--- src/rtl/stopwatch_bcd.sv ---
// BCD stopwatch M:SS.CC counted from a 1 ms tick, with a missing-tick watchdog.
// Define STOPWATCH_LAP_HOLD_EN to enable the lap display-hold feature.
module stopwatch_bcd #(
    parameter int unsigned TICK_TIMEOUT = 50100
) (
    input  logic       clk,
    input  logic       rst_n,
    input  logic       tick,
    input  logic       start,
    input  logic       stop,
    input  logic       clear,
    input  logic       lap,
    output logic [3:0] min_bcd,
    output logic [7:0] sec_bcd,
    output logic [7:0] cs_bcd,
    output logic       running,
    output logic       done,
    output logic       tick_err
);

    localparam int unsigned WDW = $clog2(TICK_TIMEOUT + 1);
    localparam logic [WDW-1:0] WD_MAX = WDW'(TICK_TIMEOUT);

    typedef enum logic [1:0] {
        IDLE,
        RUN,
        PAUSE,
        DONE
    } state_t;

    state_t         state_q;
    state_t         state_n;
    logic [3:0]     sub_q;
    logic [3:0]     sub_n;
    logic [7:0]     cs_q;
    logic [7:0]     cs_n;
    logic [7:0]     sec_q;
    logic [7:0]     sec_n;
    logic [3:0]     min_q;
    logic [3:0]     min_n;
    logic [WDW-1:0] wd_q;
    logic [WDW-1:0] wd_n;
    logic           err_q;
    logic           err_n;
    logic           counted;
    logic           full;

    function automatic logic [3:0] dig_inc(input logic [3:0] d);
        return (d == 4'd9) ? 4'd0 : d + 4'd1;
    endfunction

    assign counted = (state_q == RUN) && tick;

    // Last tick of full scale: enter DONE instead of wrapping to 0:00.00.
    assign full = counted && (sub_q == 4'd9) && (cs_q == 8'h99)
               && (sec_q == 8'h59) && (min_q == 4'd9);

    always_comb begin
        state_n = state_q;
        if (clear) begin
            state_n = IDLE;
        end else begin
            unique case (state_q)
                IDLE, PAUSE: begin
                    if (!stop && start) begin
                        state_n = RUN;
                    end
                end
                RUN: begin
                    if (full) begin
                        state_n = DONE;
                    end else if (stop) begin
                        state_n = PAUSE;
                    end
                end
                DONE: begin
                    state_n = DONE;
                end
            endcase
        end
    end

    always_comb begin
        sub_n = sub_q;
        cs_n  = cs_q;
        sec_n = sec_q;
        min_n = min_q;
        if (clear) begin
            sub_n = '0;
            cs_n  = '0;
            sec_n = '0;
            min_n = '0;
        end else if (counted && !full) begin
            if (sub_q != 4'd9) begin
                sub_n = sub_q + 4'd1;
            end else begin
                sub_n = '0;
                cs_n[3:0] = dig_inc(cs_q[3:0]);
                if (cs_q[3:0] == 4'd9) begin
                    cs_n[7:4] = dig_inc(cs_q[7:4]);
                end
                if (cs_q == 8'h99) begin
                    sec_n[3:0] = dig_inc(sec_q[3:0]);
                    if (sec_q[3:0] == 4'd9) begin
                        sec_n[7:4] = (sec_q[7:4] == 4'd5) ? 4'd0
                                   : sec_q[7:4] + 4'd1;
                    end
                    if (sec_q == 8'h59) begin
                        min_n = dig_inc(min_q);
                    end
                end
            end
        end
    end

    always_comb begin
        wd_n  = wd_q;
        err_n = err_q;
        if (state_q != RUN) begin
            if (state_n == RUN) begin
                wd_n = '0;
            end
        end else if (counted) begin
            wd_n = '0;
        end else if (wd_q != WD_MAX) begin
            wd_n = wd_q + WDW'(1);
        end
        if (state_q == RUN && wd_n == WD_MAX) begin
            err_n = 1'b1;
        end
        if (clear) begin
            err_n = 1'b0;
        end
    end

    always_ff @(posedge clk or negedge rst_n) begin
        if (!rst_n) begin
            state_q <= IDLE;
            sub_q   <= '0;
            cs_q    <= '0;
            sec_q   <= '0;
            min_q   <= '0;
            wd_q    <= '0;
            err_q   <= 1'b0;
        end else begin
            state_q <= state_n;
            sub_q   <= sub_n;
            cs_q    <= cs_n;
            sec_q   <= sec_n;
            min_q   <= min_n;
            wd_q    <= wd_n;
            err_q   <= err_n;
        end
    end

    assign running  = (state_q == RUN);
    assign done     = (state_q == DONE);
    assign tick_err = err_q;

`ifdef STOPWATCH_LAP_HOLD_EN
    logic       hold_q;
    logic       hold_n;
    logic [3:0] hmin_q;
    logic [3:0] hmin_n;
    logic [7:0] hsec_q;
    logic [7:0] hsec_n;
    logic [7:0] hcs_q;
    logic [7:0] hcs_n;

    // Snapshot is the live time as seen in the lap cycle, before any tick.
    always_comb begin
        hold_n = hold_q;
        hmin_n = hmin_q;
        hsec_n = hsec_q;
        hcs_n  = hcs_q;
        if (state_n == IDLE || state_n == DONE) begin
            hold_n = 1'b0;
        end else if (state_q == RUN && lap) begin
            hold_n = !hold_q;
            if (!hold_q) begin
                hmin_n = min_q;
                hsec_n = sec_q;
                hcs_n  = cs_q;
            end
        end
    end

    always_ff @(posedge clk or negedge rst_n) begin
        if (!rst_n) begin
            hold_q <= 1'b0;
            hmin_q <= '0;
            hsec_q <= '0;
            hcs_q  <= '0;
        end else begin
            hold_q <= hold_n;
            hmin_q <= hmin_n;
            hsec_q <= hsec_n;
            hcs_q  <= hcs_n;
        end
    end

    assign min_bcd = hold_q ? hmin_q : min_q;
    assign sec_bcd = hold_q ? hsec_q : sec_q;
    assign cs_bcd  = hold_q ? hcs_q  : cs_q;
`else
    logic unused_lap;
    assign unused_lap = lap;

    assign min_bcd = min_q;
    assign sec_bcd = sec_q;
    assign cs_bcd  = cs_q;
`endif

endmodule

--- config.mk ---
export PLATFORM = asap7
export DESIGN_NAME = stopwatch_bcd
export DESIGN_NICKNAME = d
export VERILOG_FILES = /design/src/rtl/stopwatch_bcd.sv
export SDC_FILE = /design/constraint.sdc
export NUM_CORES = 1
export LEC_CHECK = 0
export ABC_AREA = 1
export ABC_CLOCK_PERIOD_IN_PS = 647
export BUFFER_PORTS_ARGS = -buffer_cell BUFx2_ASAP7_75t_R
export CAP_MARGIN = 30
export CELL_PAD_IN_SITES_DETAIL_PLACEMENT = 0
export CELL_PAD_IN_SITES_GLOBAL_PLACEMENT = 1
export CORE_ASPECT_RATIO = 0.75
export CORE_MARGIN = 1.2
export CORE_UTILIZATION = 48
export CORNER = WC
export DETAILED_ROUTE_END_ITERATION = 6
export GPL_TIMING_DRIVEN = 0
export PLACE_DENSITY_LB_ADDON = 0.1
export SYNTH_ARGS = -nofsm -noshare
export SYNTH_HDL_FRONTEND = slang
export SYNTH_SLANG_ARGS = --single-unit
export TNS_END_PERCENT = 20
--- constraint.sdc ---
# times in ps, capacitances in fF
create_clock -name clk -period 647 [get_ports clk]
set_input_delay 97.05 -clock clk [delete_from_list [all_inputs] [get_ports clk]]
set_output_delay 97.05 -clock clk [all_outputs]
set_load 0.5 [all_outputs]
==> impl_metrics.json, run 1 <==
{
  "outcome": "finished, final reports clean",
  "die_y_um": 10.7,
  "grt_pass1_wl_um": 1330,
  "drv_cap": 0,
  "start_util_pct": 49.8,
  "p_leak_nw": 536,
  "gr-usage-m3_pct": 13.0,
  "clock-sinks": 43,
  "layout_setup_ws_ps": 45.2,
  "worstReg2RegStart": "state_q[0]",
  "fmax_ghz": 1.66,
  "drtIter0Drc": 34,
  "pre_cts_ws_ps": 44.9,
  "cts_buffers": 5,
  "drive_gt1_share_pct": 22.0,
  "dp_hpwl_um": 629,
  "detail-route-antenna-nets": 0,
  "ctsHoldBuffers": 0,
  "synth_seq_cells": 43,
  "timing.hold.ws_ps": 18.9,
  "cts_tree": "built",
  "synth_cells": 360,
  "finalSetupTns_ps": 0,
  "min_period_ps": 602,
  "clock_skew_ps": 4.96,
  "worstHoldPathType": "in -> async",
  "core_um2": 89.2,
  "critPathKind": "reg -> reg",
  "synth.distinct_cells": 33,
  "rsz0062_at_grt": "false",
  "routedWlPerCell_um": 1.62,
  "io_buffers": 28,
  "fin_cells": 500,
  "cp-start-kind": "register",
  "grt_busiest_layer": "M2",
  "fin_crit_sh_pct": 93.0,
  "diodes": 0,
  "ir_drop_mv": 1.50,
  "num_io_pins": 30,
  "finalInstanceArea_um2": 51.4,
  "clk_pin_slew_worst_paths_ps": 36,
  "setup_viol": 0,
  "syn_area_um2": 44.4,
  "nNetsFinal": 446,
  "synth-seq-area-share_pct": 36.7,
  "cts_setup_buffers": 0,
  "critPathMaxFanout": 9,
  "cp.required_ps": 705,
  "rows": 30,
  "slew_viol_final": 0,
  "arrival_ps": 660,
  "grt_overflow": 0,
  "place_inst": 490,
  "vias_per_cell": 6.22,
  "grt_usage_pct": 7.15,
  "placed_cell_area_um2": 50.0,
  "cts.path.max_buffers": 2,
  "startpoint": "state_q[0]",
  "drcViolationCount": 0,
  "h-tree-depth": 2,
  "hold_viol_final": 0,
  "grt_pass1_vias": 2892,
  "relSlewSlack_pct": 62.2,
  "first_pass_iters": 3,
  "cts_resized": 0,
  "fp.dieW_um": 13.5,
  "root_buffer": "BUFx4",
  "grt_max_degree": 44,
  "end_kind": "register",
  "grt_util_m4_pct": 1.87,
  "vias": 3108,
  "synth_area_per_cell_um2": 0.123,
  "drt_wl_total_um": 809,
  "clk_latency_ps": 81,
  "place.gp.congestion": 0.546,
  "syn2layout_area_growth_pct": 15.6,
  "m2_usage_pct": 18.4,
  "ys_warn_count": 1,
  "dieArea_um2": 145,
  "worst_pin_slew_ps": 121,
  "power.density_mw_per_mm2": 2500
}
## cells in the final DEF, fill, tap and decap left out, types with 5 or more instances in the layout
master / Yosys / layout
OR3x1: 9 / 9
AOI21x1: 13 / 13
BUFx2: 7 / 36
AND3x1: 21 / 21
INVx1: 60 / 60
NOR2x1: 48 / 48
NAND2x1: 44 / 44
OAI21x1: 16 / 16
INVx2: 8 / 8
AND2x2: 13 / 13
NAND2x2: 7 / 7
AO21x1: 25 / 25
BUFx4: 0 / 5
NAND3x1: 6 / 6
TIEHIx1: 1 / 43
DFFASRHQNx1: 43 / 43
## synth_stat cells
library cell  instances  area share [%]
AND2x2               13             2.6
AND2x4                2            0.66
AND3x1               21             4.1
AND3x4                1            0.46
AND4x1                3            0.69
AND5x1                2            0.53
AO21x1               25             4.9
AO21x2                1            0.23
AO32x1                2            0.53
AOI21x1              13             3.4
AOI22x1               2            0.66
BUFx12f               1            0.59
BUFx2                 7             1.1
DFFASRHQNx1          43              37
INVx1                60             5.9
INVx2                 8             1.1
INVx3                 3            0.49
INVx4                 1            0.20
INVx5                 1            0.23
NAND2x1              44             8.7
NAND2x2               7             2.3
NAND3x1               6             2.2
NOR2x1               48             9.5
NOR2x2                4             1.3
NOR3x1                4             1.4
OA211x2               2            0.53
OA21x2                3            0.69
OAI21x1              16             4.2
OR3x1                 9             1.8
OR4x1                 2            0.46
TIEHIx1               1           0.098
XNOR2x2               1            0.36
XOR2x2                4             1.4
## metrics by stage
step | utilization [%] | power (W)
2_1_floorplan | - | 0.0000798
3_3_place_gp | 56.1 | 0.0000892
3_5_place_dp | 56.1 | 0.0000898
4_1_cts | 57.1 | 0.000129
5_1_grt | 57.5 | 0.000134
6_report | 57.5 | 0.000128
## worst max-delay path: stages (launching register included)
cell and delay [ps]:
DFFASRHQNx1 131, INVx3 44, AND3x4 51, NAND2x1 16, NOR2x1 26, NAND2x2 23, AND2x4 36, NAND2x2 20
NAND2x2 31, AND2x4 45, NAND2x2 35, NOR2x2 33, NAND2x2 23, XOR2x2 47, NOR2x2 14
## worst paths after layout
check	end	slack, ps	cells after the start
worst max register to register	min_bcd[3]	45	14
worst max-delay path	min_bcd[3]	45	14
min in group clk	tick_err	86	3
worst min-delay path	sec_bcd[2]	19	1
max in group asynchronous	wd_q[13]	524	2
worst min register to register	tick_err	86	1
## layout make-up
type                            count  area, um2
Timing Repair Buffer               30       2.42
Tie cell                           43       1.88
Clock buffer                        8      0.933
Buffer                              8      0.773
Tap cell                           60       1.75
Multi-Input combinational cell    235       23.8
Inverter                           73       3.50
Sequential cell                    43       16.3
Fill cell                         545       37.9
## sequential cells by signal, summed over array words and instances, names as in the netlist
| register | cells |
|---|---|
| state_q | 2 |
| sub_q | 4 |
| cs_bcd | 8 |
| tick_err | 1 |
| wd_q | 16 |
| min_bcd | 4 |
| sec_bcd | 8 |
## power by group
part	total, W	internal, W	switching, W
clock network	0.0000396	0.0000202	0.0000193
registers	0.0000515	0.0000450	0.00000643
logic	0.0000373	0.0000169	0.0000200
total	0.000128	0.0000821	0.0000458
## logic make-up (layout without fill, tap and decap cells)
| family | Yosys count | after routing | share of synthesized area [%] |
|---|---|---|---|
| xor gates and xnor gates | 5 | 5 | 1.81 |
| AOI/OAI and AO/OA | 64 | 64 | 15.2 |
| other | 1 | 43 | 0.0985 |
| and+or+nand+nor | 166 | 166 | 36.6 |
| DFF | 43 | 43 | 36.7 |
| buffers and inverters | 81 | 119 | 9.62 |
## metal layers
layer / wire length (um) / vias to the layer above
M7: 0 / -
M6: 0 / 0
M5: 23 / 0
M4: 55 / 25
M3: 360 / 115
M2: 370 / 1727
M1: - / 1241
(Power assumes the default switching activity.)
==> run 2, diff against run 1 <==
--- a/config.mk
+++ b/config.mk
@@ -5,7 +5,6 @@
 export SDC_FILE = /design/constraint.sdc
 export NUM_CORES = 1
 export LEC_CHECK = 0
-export ABC_AREA = 1
 export ABC_CLOCK_PERIOD_IN_PS = 647
 export BUFFER_PORTS_ARGS = -buffer_cell BUFx2_ASAP7_75t_R
 export CAP_MARGIN = 30
@@ -18,6 +17,7 @@
 export DETAILED_ROUTE_END_ITERATION = 6
 export GPL_TIMING_DRIVEN = 0
 export PLACE_DENSITY_LB_ADDON = 0.1
+export REMOVE_ABC_BUFFERS = 1
 export SYNTH_ARGS = -nofsm -noshare
 export SYNTH_HDL_FRONTEND = slang
 export SYNTH_SLANG_ARGS = --single-unit
==> run 2 against run 1 <==
Cell area down 7.0%. Global-route usage increased by 0.49 points. Routed wire length rose by 7.7%. Maximum frequency shrank 4.2%. Clock skew about the same. Utilization down 0.77 points. Die area down 3.8%. Clock power down 3%.
==> impl_metrics.json, run 2 <==
{
  "ys_top_cells_by_count": "44 x INVx1, 43 x DFFASRHQNx1, 22 x AO21x1",
  "synth.most_common_cell": "INVx1",
  "most-common-layout-cells": "44 x INVx1, 43 x DFFASRHQNx1, 43 x TIEHIx1, 33 x BUFx2, 22 x AO21x1",
  "final_util_pct": 56.8,
  "diodes": 0,
  "ys_warn_count": 1,
  "fmax_ghz": 1.59,
  "finalSetupTns_ps": 0,
  "worst_pin_slew_ps": 196,
  "h-tree-depth": 2,
  "die_y_um": 10.5,
  "dp_hpwl_um": 619,
  "drtIter0Drc": 99,
  "rows": 29,
  "critPathKind": "reg -> reg",
  "vias": 3339,
  "synth.distinct_cells": 33,
  "final_common_cell": "INVx1",
  "min_period_ps": 628,
  "drv_cap": 0,
  "worstHoldPathType": "in -> async",
  "synth_compound_area_share_pct": 20.1,
  "cts.path.max_buffers": 2,
  "arrival_ps": 680,
  "path_common_cell": "OR5x1",
  "synth_comb_area_leader": "simple AND/OR/NAND/NOR gates",
  "drive_gt1_share_pct": 25.0,
  "cp.required_ps": 698,
  "grt_pass1_wl_um": 1390,
  "async_reset_ff_share_pct": 100,
  "synth_cells": 324,
  "grt_max_degree": 44,
  "slew_viol_final": 0,
  "ir_drop_mv": 0.996,
  "relSlewSlack_pct": 38.8,
  "clk_pin_slew_worst_paths_ps": 38,
  "end_kind": "register",
  "wl_m2_um": 401,
  "synth_seq_cells": 43,
  "clock_skew_ps": 4.99,
  "synth_top_area_share_pct": 38.6,
  "num_io_pins": 30,
  "rsz0062_at_grt": "false",
  "place.gp.congestion": 0.584,
  "ctsHoldBuffers": 0,
  "drcViolationCount": 0,
  "syn2layout_area_growth_pct": 13.0,
  "outcome": "finished, final reports clean",
  "largest-register": "wd_q",
  "fin_crit_sh_pct": 97.1,
  "drt_wl_total_um": 871,
  "grt_pass1_vias": 2818,
  "synthAdderAreaFrac_pct": 0,
  "dr_wl_m3_um": 356,
  "routedWlPerCell_um": 1.95,
  "synth-main-ff-cell": "DFFASRHQNx1",
  "critPathMaxStageDelay_ps": 142,
  "root_buffer": "BUFx4",
  "largest_register_ffs": 16,
  "synth-simple-area-share_pct": 29.3,
  "dieArea_um2": 139,
  "synth-seq-area-share_pct": 38.6,
  "syn_area_um2": 42.3,
  "hold_viol_final": 0,
  "nNetsFinal": 394,
  "fp.dieW_um": 13.2,
  "cts_buffers": 5,
  "synth_xor_area_share_pct": 3.41,
  "startpoint": "wd_q[1]",
  "detail-route-antenna-nets": 0,
  "setup_viol": 0,
  "grt_overflow": 0,
  "cp-start-kind": "register",
  "vias_per_cell": 7.49,
  "cp_slowest_cell": "DFFASRHQNx1",
  "synth_area_per_cell_um2": 0.130,
  "synth.area.top_cells": "DFFASRHQNx1 39%, AND4x1 4.6%, AO21x1 4.6%",
  "power.density_mw_per_mm2": 2170,
  "first_pass_iters": 3,
  "wl_m4_um": 93,
  "grt_usage_pct": 7.64,
  "crit_chain": "OR4x1, OR2x4, OR3x1, AO32x1, OR5x1, OR5x1, AOI21x1",
  "p_leak_nw": 509,
  "clk_latency_ps": 83,
  "worstReg2RegStart": "wd_q[1]",
  "critPathMaxFanout": 9,
  "clock-sinks": 43,
  "io_buffers": 28,
  "core_um2": 84.1,
  "yosys.area.top_type": "DFFASRHQNx1",
  "cts_tree": "built",
  "fill_cells": 498,
  "start_util_pct": 50.3
}
## run 2: changes by cell type in the layout (fill, tap and decap cells not counted), moves of 7 or more
cell,change
NOR2x1,-35
NAND2x1,-31
AND4x1,+16
INVx1,-16
OR4x1,+16
OR3x1,+10
AND3x1,-9
OA211x2,+9
INVx2,-8
XNOR2x2,+8
NAND2x2,-7
## run 2: logic make-up after synthesis
group           count (synthesis)
flops                          43
buf+inv                        63
compound gates                 77
other cells                     1
simple gates                  131
xor+xnor                        9
## run 2: cell type report
cell class              instances  area [um2]  share of cell area [%]
inverters                      44        1.92                    4.03
clock buffers                   8       0.860                    1.80
flip-flops and latches         43        16.3                    34.1
multi-input cells             217        22.4                    46.8
tie cells                      43        1.88                    3.94
well taps                      58        1.69                    3.54
repair buffers                 33        2.76                    5.77
## run 2: metal layers
layer	vias to the layer above	GRT usage [%]	share of wire, %
M5	0	2.05	2.3
M3	217	12.0	41
M6	0	0	0
M1	1235	-	-
M7	-	0	0
M2	1865	21.3	46
M4	22	2.39	11
## run 2: stage by stage
stage	setup slack, ps	instances	area (um2)	total power, W	hold WS [ps]
4_1_cts	1.34	441	47.0	0.000103	43.2
3_5_place_dp	-70.8	433	46.2	0.0000654	86.2
2_1_floorplan	60.1	347	42.5	0.0000599	68.8
6_report	18.7	446	47.8	0.000104	7.97
3_3_place_gp	-67.6	433	46.2	0.0000652	84.6
5_1_grt	2.66	446	47.8	0.000107	4.71
## run 2: path summary, 6_finish.rpt
kind / to / slack [ps] / depth (start not counted)
worst max-delay path: tick_err / 19 / 7
max in group asynchronous: sec_bcd[0] / 552 / 2
worst min-delay path: wd_q[11] / 8 / 1
worst min register to register: tick_err / 84 / 1
min in group clk: state_q[0] / 46 / 3
worst max register to register: tick_err / 19 / 7
## run 2: where the power goes
| part | total, W | internal, W | switching, W |
|---|---|---|---|
| registers | 0.0000456 | 0.0000399 | 0.00000558 |
| clock network | 0.0000384 | 0.0000183 | 0.0000201 |
| logic | 0.0000198 | 0.00000828 | 0.0000111 |
## run 2: critical path, delay by kind of cell (launching register included)
family	cells	cell delay [ps]
AOI/OAI and AO/OA	2	66
DFF	1	142
and+or+nand+nor	5	386
## run 2: repair_timing
action                                  4_1_cts  5_1_grt
endpoints found under the setup margin        0        1
gates resized for setup                       0        1
setup buffers                                 0        3
endpoints found under the hold margin         0        0
==> run 3, diff against run 2 <==
--- a/config.mk
+++ b/config.mk
@@ -17,7 +17,7 @@
 export DETAILED_ROUTE_END_ITERATION = 6
 export GPL_TIMING_DRIVEN = 0
 export PLACE_DENSITY_LB_ADDON = 0.1
-export REMOVE_ABC_BUFFERS = 1
+export SKIP_CTS_REPAIR_TIMING = 1
 export SYNTH_ARGS = -nofsm -noshare
 export SYNTH_HDL_FRONTEND = slang
 export SYNTH_SLANG_ARGS = --single-unit
==> run 3 against run 2 <==
Flip-flop and latch count stayed put. Die area did not move. Clock skew is 0.20 ps lower. Register-to-register slack improved by 11 ps. Utilization rose by 1.6 points. Routed wire length is 1.6% higher. Combinational power is 7% higher. Critical path depth is 2 higher. Maximum frequency up 1.7%.
==> impl_metrics.json, run 3 (synthesis gave the netlist of run 2 again) <==
{
  "rsz0062_at_grt": "false",
  "worstHoldPathType": "in -> async",
  "root_buffer": "BUFx4",
  "fp.dieW_um": 13.2,
  "cp-start-kind": "register",
  "critPathMaxFanout": 9,
  "largest_register_ffs": 16,
  "dp_hpwl_um": 650,
  "start_util_pct": 50.3,
  "clk_latency_ps": 82,
  "final_common_cell": "INVx1",
  "finalSetupTns_ps": 0,
  "first_pass_iters": 4,
  "timing.rr.end": "tick_err",
  "reg2reg_depth": 9,
  "critPathKind": "reg -> reg",
  "finalInstanceArea_um2": 49.1,
  "cp.required_ps": 701,
  "dieArea_um2": 139,
  "largest-register": "wd_q",
  "drt_wl_total_um": 885,
  "most-common-layout-cells": "44 x INVx1, 43 x DFFASRHQNx1, 43 x TIEHIx1, 42 x BUFx2, 22 x AO21x1",
  "fin_cells": 461,
  "ir_drop_mv": 1.37,
  "critPathMaxStageDelay_ps": 135,
  "drcViolationCount": 0,
  "vias_per_cell": 7.33,
  "detail-route-antenna-nets": 0,
  "relSlewSlack_pct": 64.7,
  "die_y_um": 10.5,
  "crit_chain": "OR4x1, BUFx6f, OR4x1, OA211x2, OR2x2, BUFx6f, OR5x1, OR5x1, AOI21x1",
  "r2r_slack_ps": 29,
  "cts_buffers": 5,
  "place_inst": 451,
  "cts_tree": "built",
  "drtIter0Drc": 144,
  "drive_gt1_share_pct": 27.5,
  "rows": 29,
  "grt_pass1_vias": 2943,
  "p_leak_nw": 549,
  "syn2layout_area_growth_pct": 16.2,
  "power.density_mw_per_mm2": 2160,
  "nNetsFinal": 409,
  "fin_crit_sh_pct": 95.5,
  "core_um2": 84.1,
  "routedWlPerCell_um": 1.92,
  "outcome": "finished, final reports clean",
  "cp_slowest_cell": "DFFASRHQNx1",
  "grt_pass1_wl_um": 1400,
  "arrival_ps": 671,
  "fill_cells": 496,
  "grt_overflow": 0,
  "cts.path.max_buffers": 2,
  "clock-sinks": 43,
  "setup_viol": 0,
  "grt_max_degree": 44,
  "end_kind": "register",
  "worst_pin_slew_ps": 113,
  "clk_pin_slew_worst_paths_ps": 37,
  "vias": 3378,
  "slew_viol_final": 0,
  "place.gp.congestion": 0.590,
  "timing.hold.ws_ps": 12.4,
  "fmax_ghz": 1.62,
  "hold_viol_final": 0,
  "clock_skew_ps": 4.80,
  "io_buffers": 27,
  "num_io_pins": 30,
  "placed_cell_area_um2": 47.8,
  "grt_usage_pct": 7.60,
  "drv_cap": 0,
  "diodes": 0,
  "worstReg2RegStart": "wd_q[0]",
  "min_period_ps": 618,
  "h-tree-depth": 2
}
## run 3: power by group
group	internal (W)	leakage, nW	total [W]	switching (W)
Sequential	0.0000399	79.7	0.0000451	0.00000512
Clock	0.0000202	15.8	0.0000402	0.0000199
Combinational	0.00000888	453	0.0000211	0.0000117
Total	0.0000690	549	0.000106	0.0000368
## run 3: worst max-delay path, delay by kind of cell, from the launching register on
kind                   cells  cell delay (ps)
AO/OA/AOI/OAI              2               71
buffers and inverters      2               63
flip-flops                 1              135
AND/OR/NAND/NOR            5              317
## run 3: worst max-delay path by stage
stage | startpoint | slack [ps] | depth (start not counted) | to
floorplan | wd_q[1] | 65 | 10 | tick_err
global placement | wd_q[0] | 35 | 9 | tick_err
detailed placement | wd_q[0] | 37 | 9 | tick_err
CTS | wd_q[0] | 33 | 9 | tick_err
global route | wd_q[0] | 16 | 9 | tick_err
finish | wd_q[0] | 29 | 9 | tick_err
## run 3: area by class of cell
class	instances	area, um2	area share [%]
multi-input cells	217	22.4	45.5
flip-flops and latches	43	16.3	33.2
repair buffers	29	2.41	4.89
inverters	44	1.92	3.92
tie cells	43	1.88	3.83
well taps	58	1.69	3.44
plain buffers	19	1.66	3.38
clock buffers	8	0.933	1.90
## run 3: through the flow
step	setup WS [ps]	power (W)	util (%)
floorplan	65.2	0.0000615	-
global placement	35.1	0.0000664	56.8
detailed placement	37.3	0.0000665	56.8
CTS	32.6	0.000106	57.9
global route	15.6	0.000110	58.4
finish	29.4	0.000106	58.4
## run 3: routing by layer
metal | wire length [um] | GRT usage, %
M2 | 411 | 20.8
M3 | 376 | 12.8
M4 | 78 | 2.22
M5 | 19 | 1.45
M6 | 0 | 0
M7 | 0 | 0
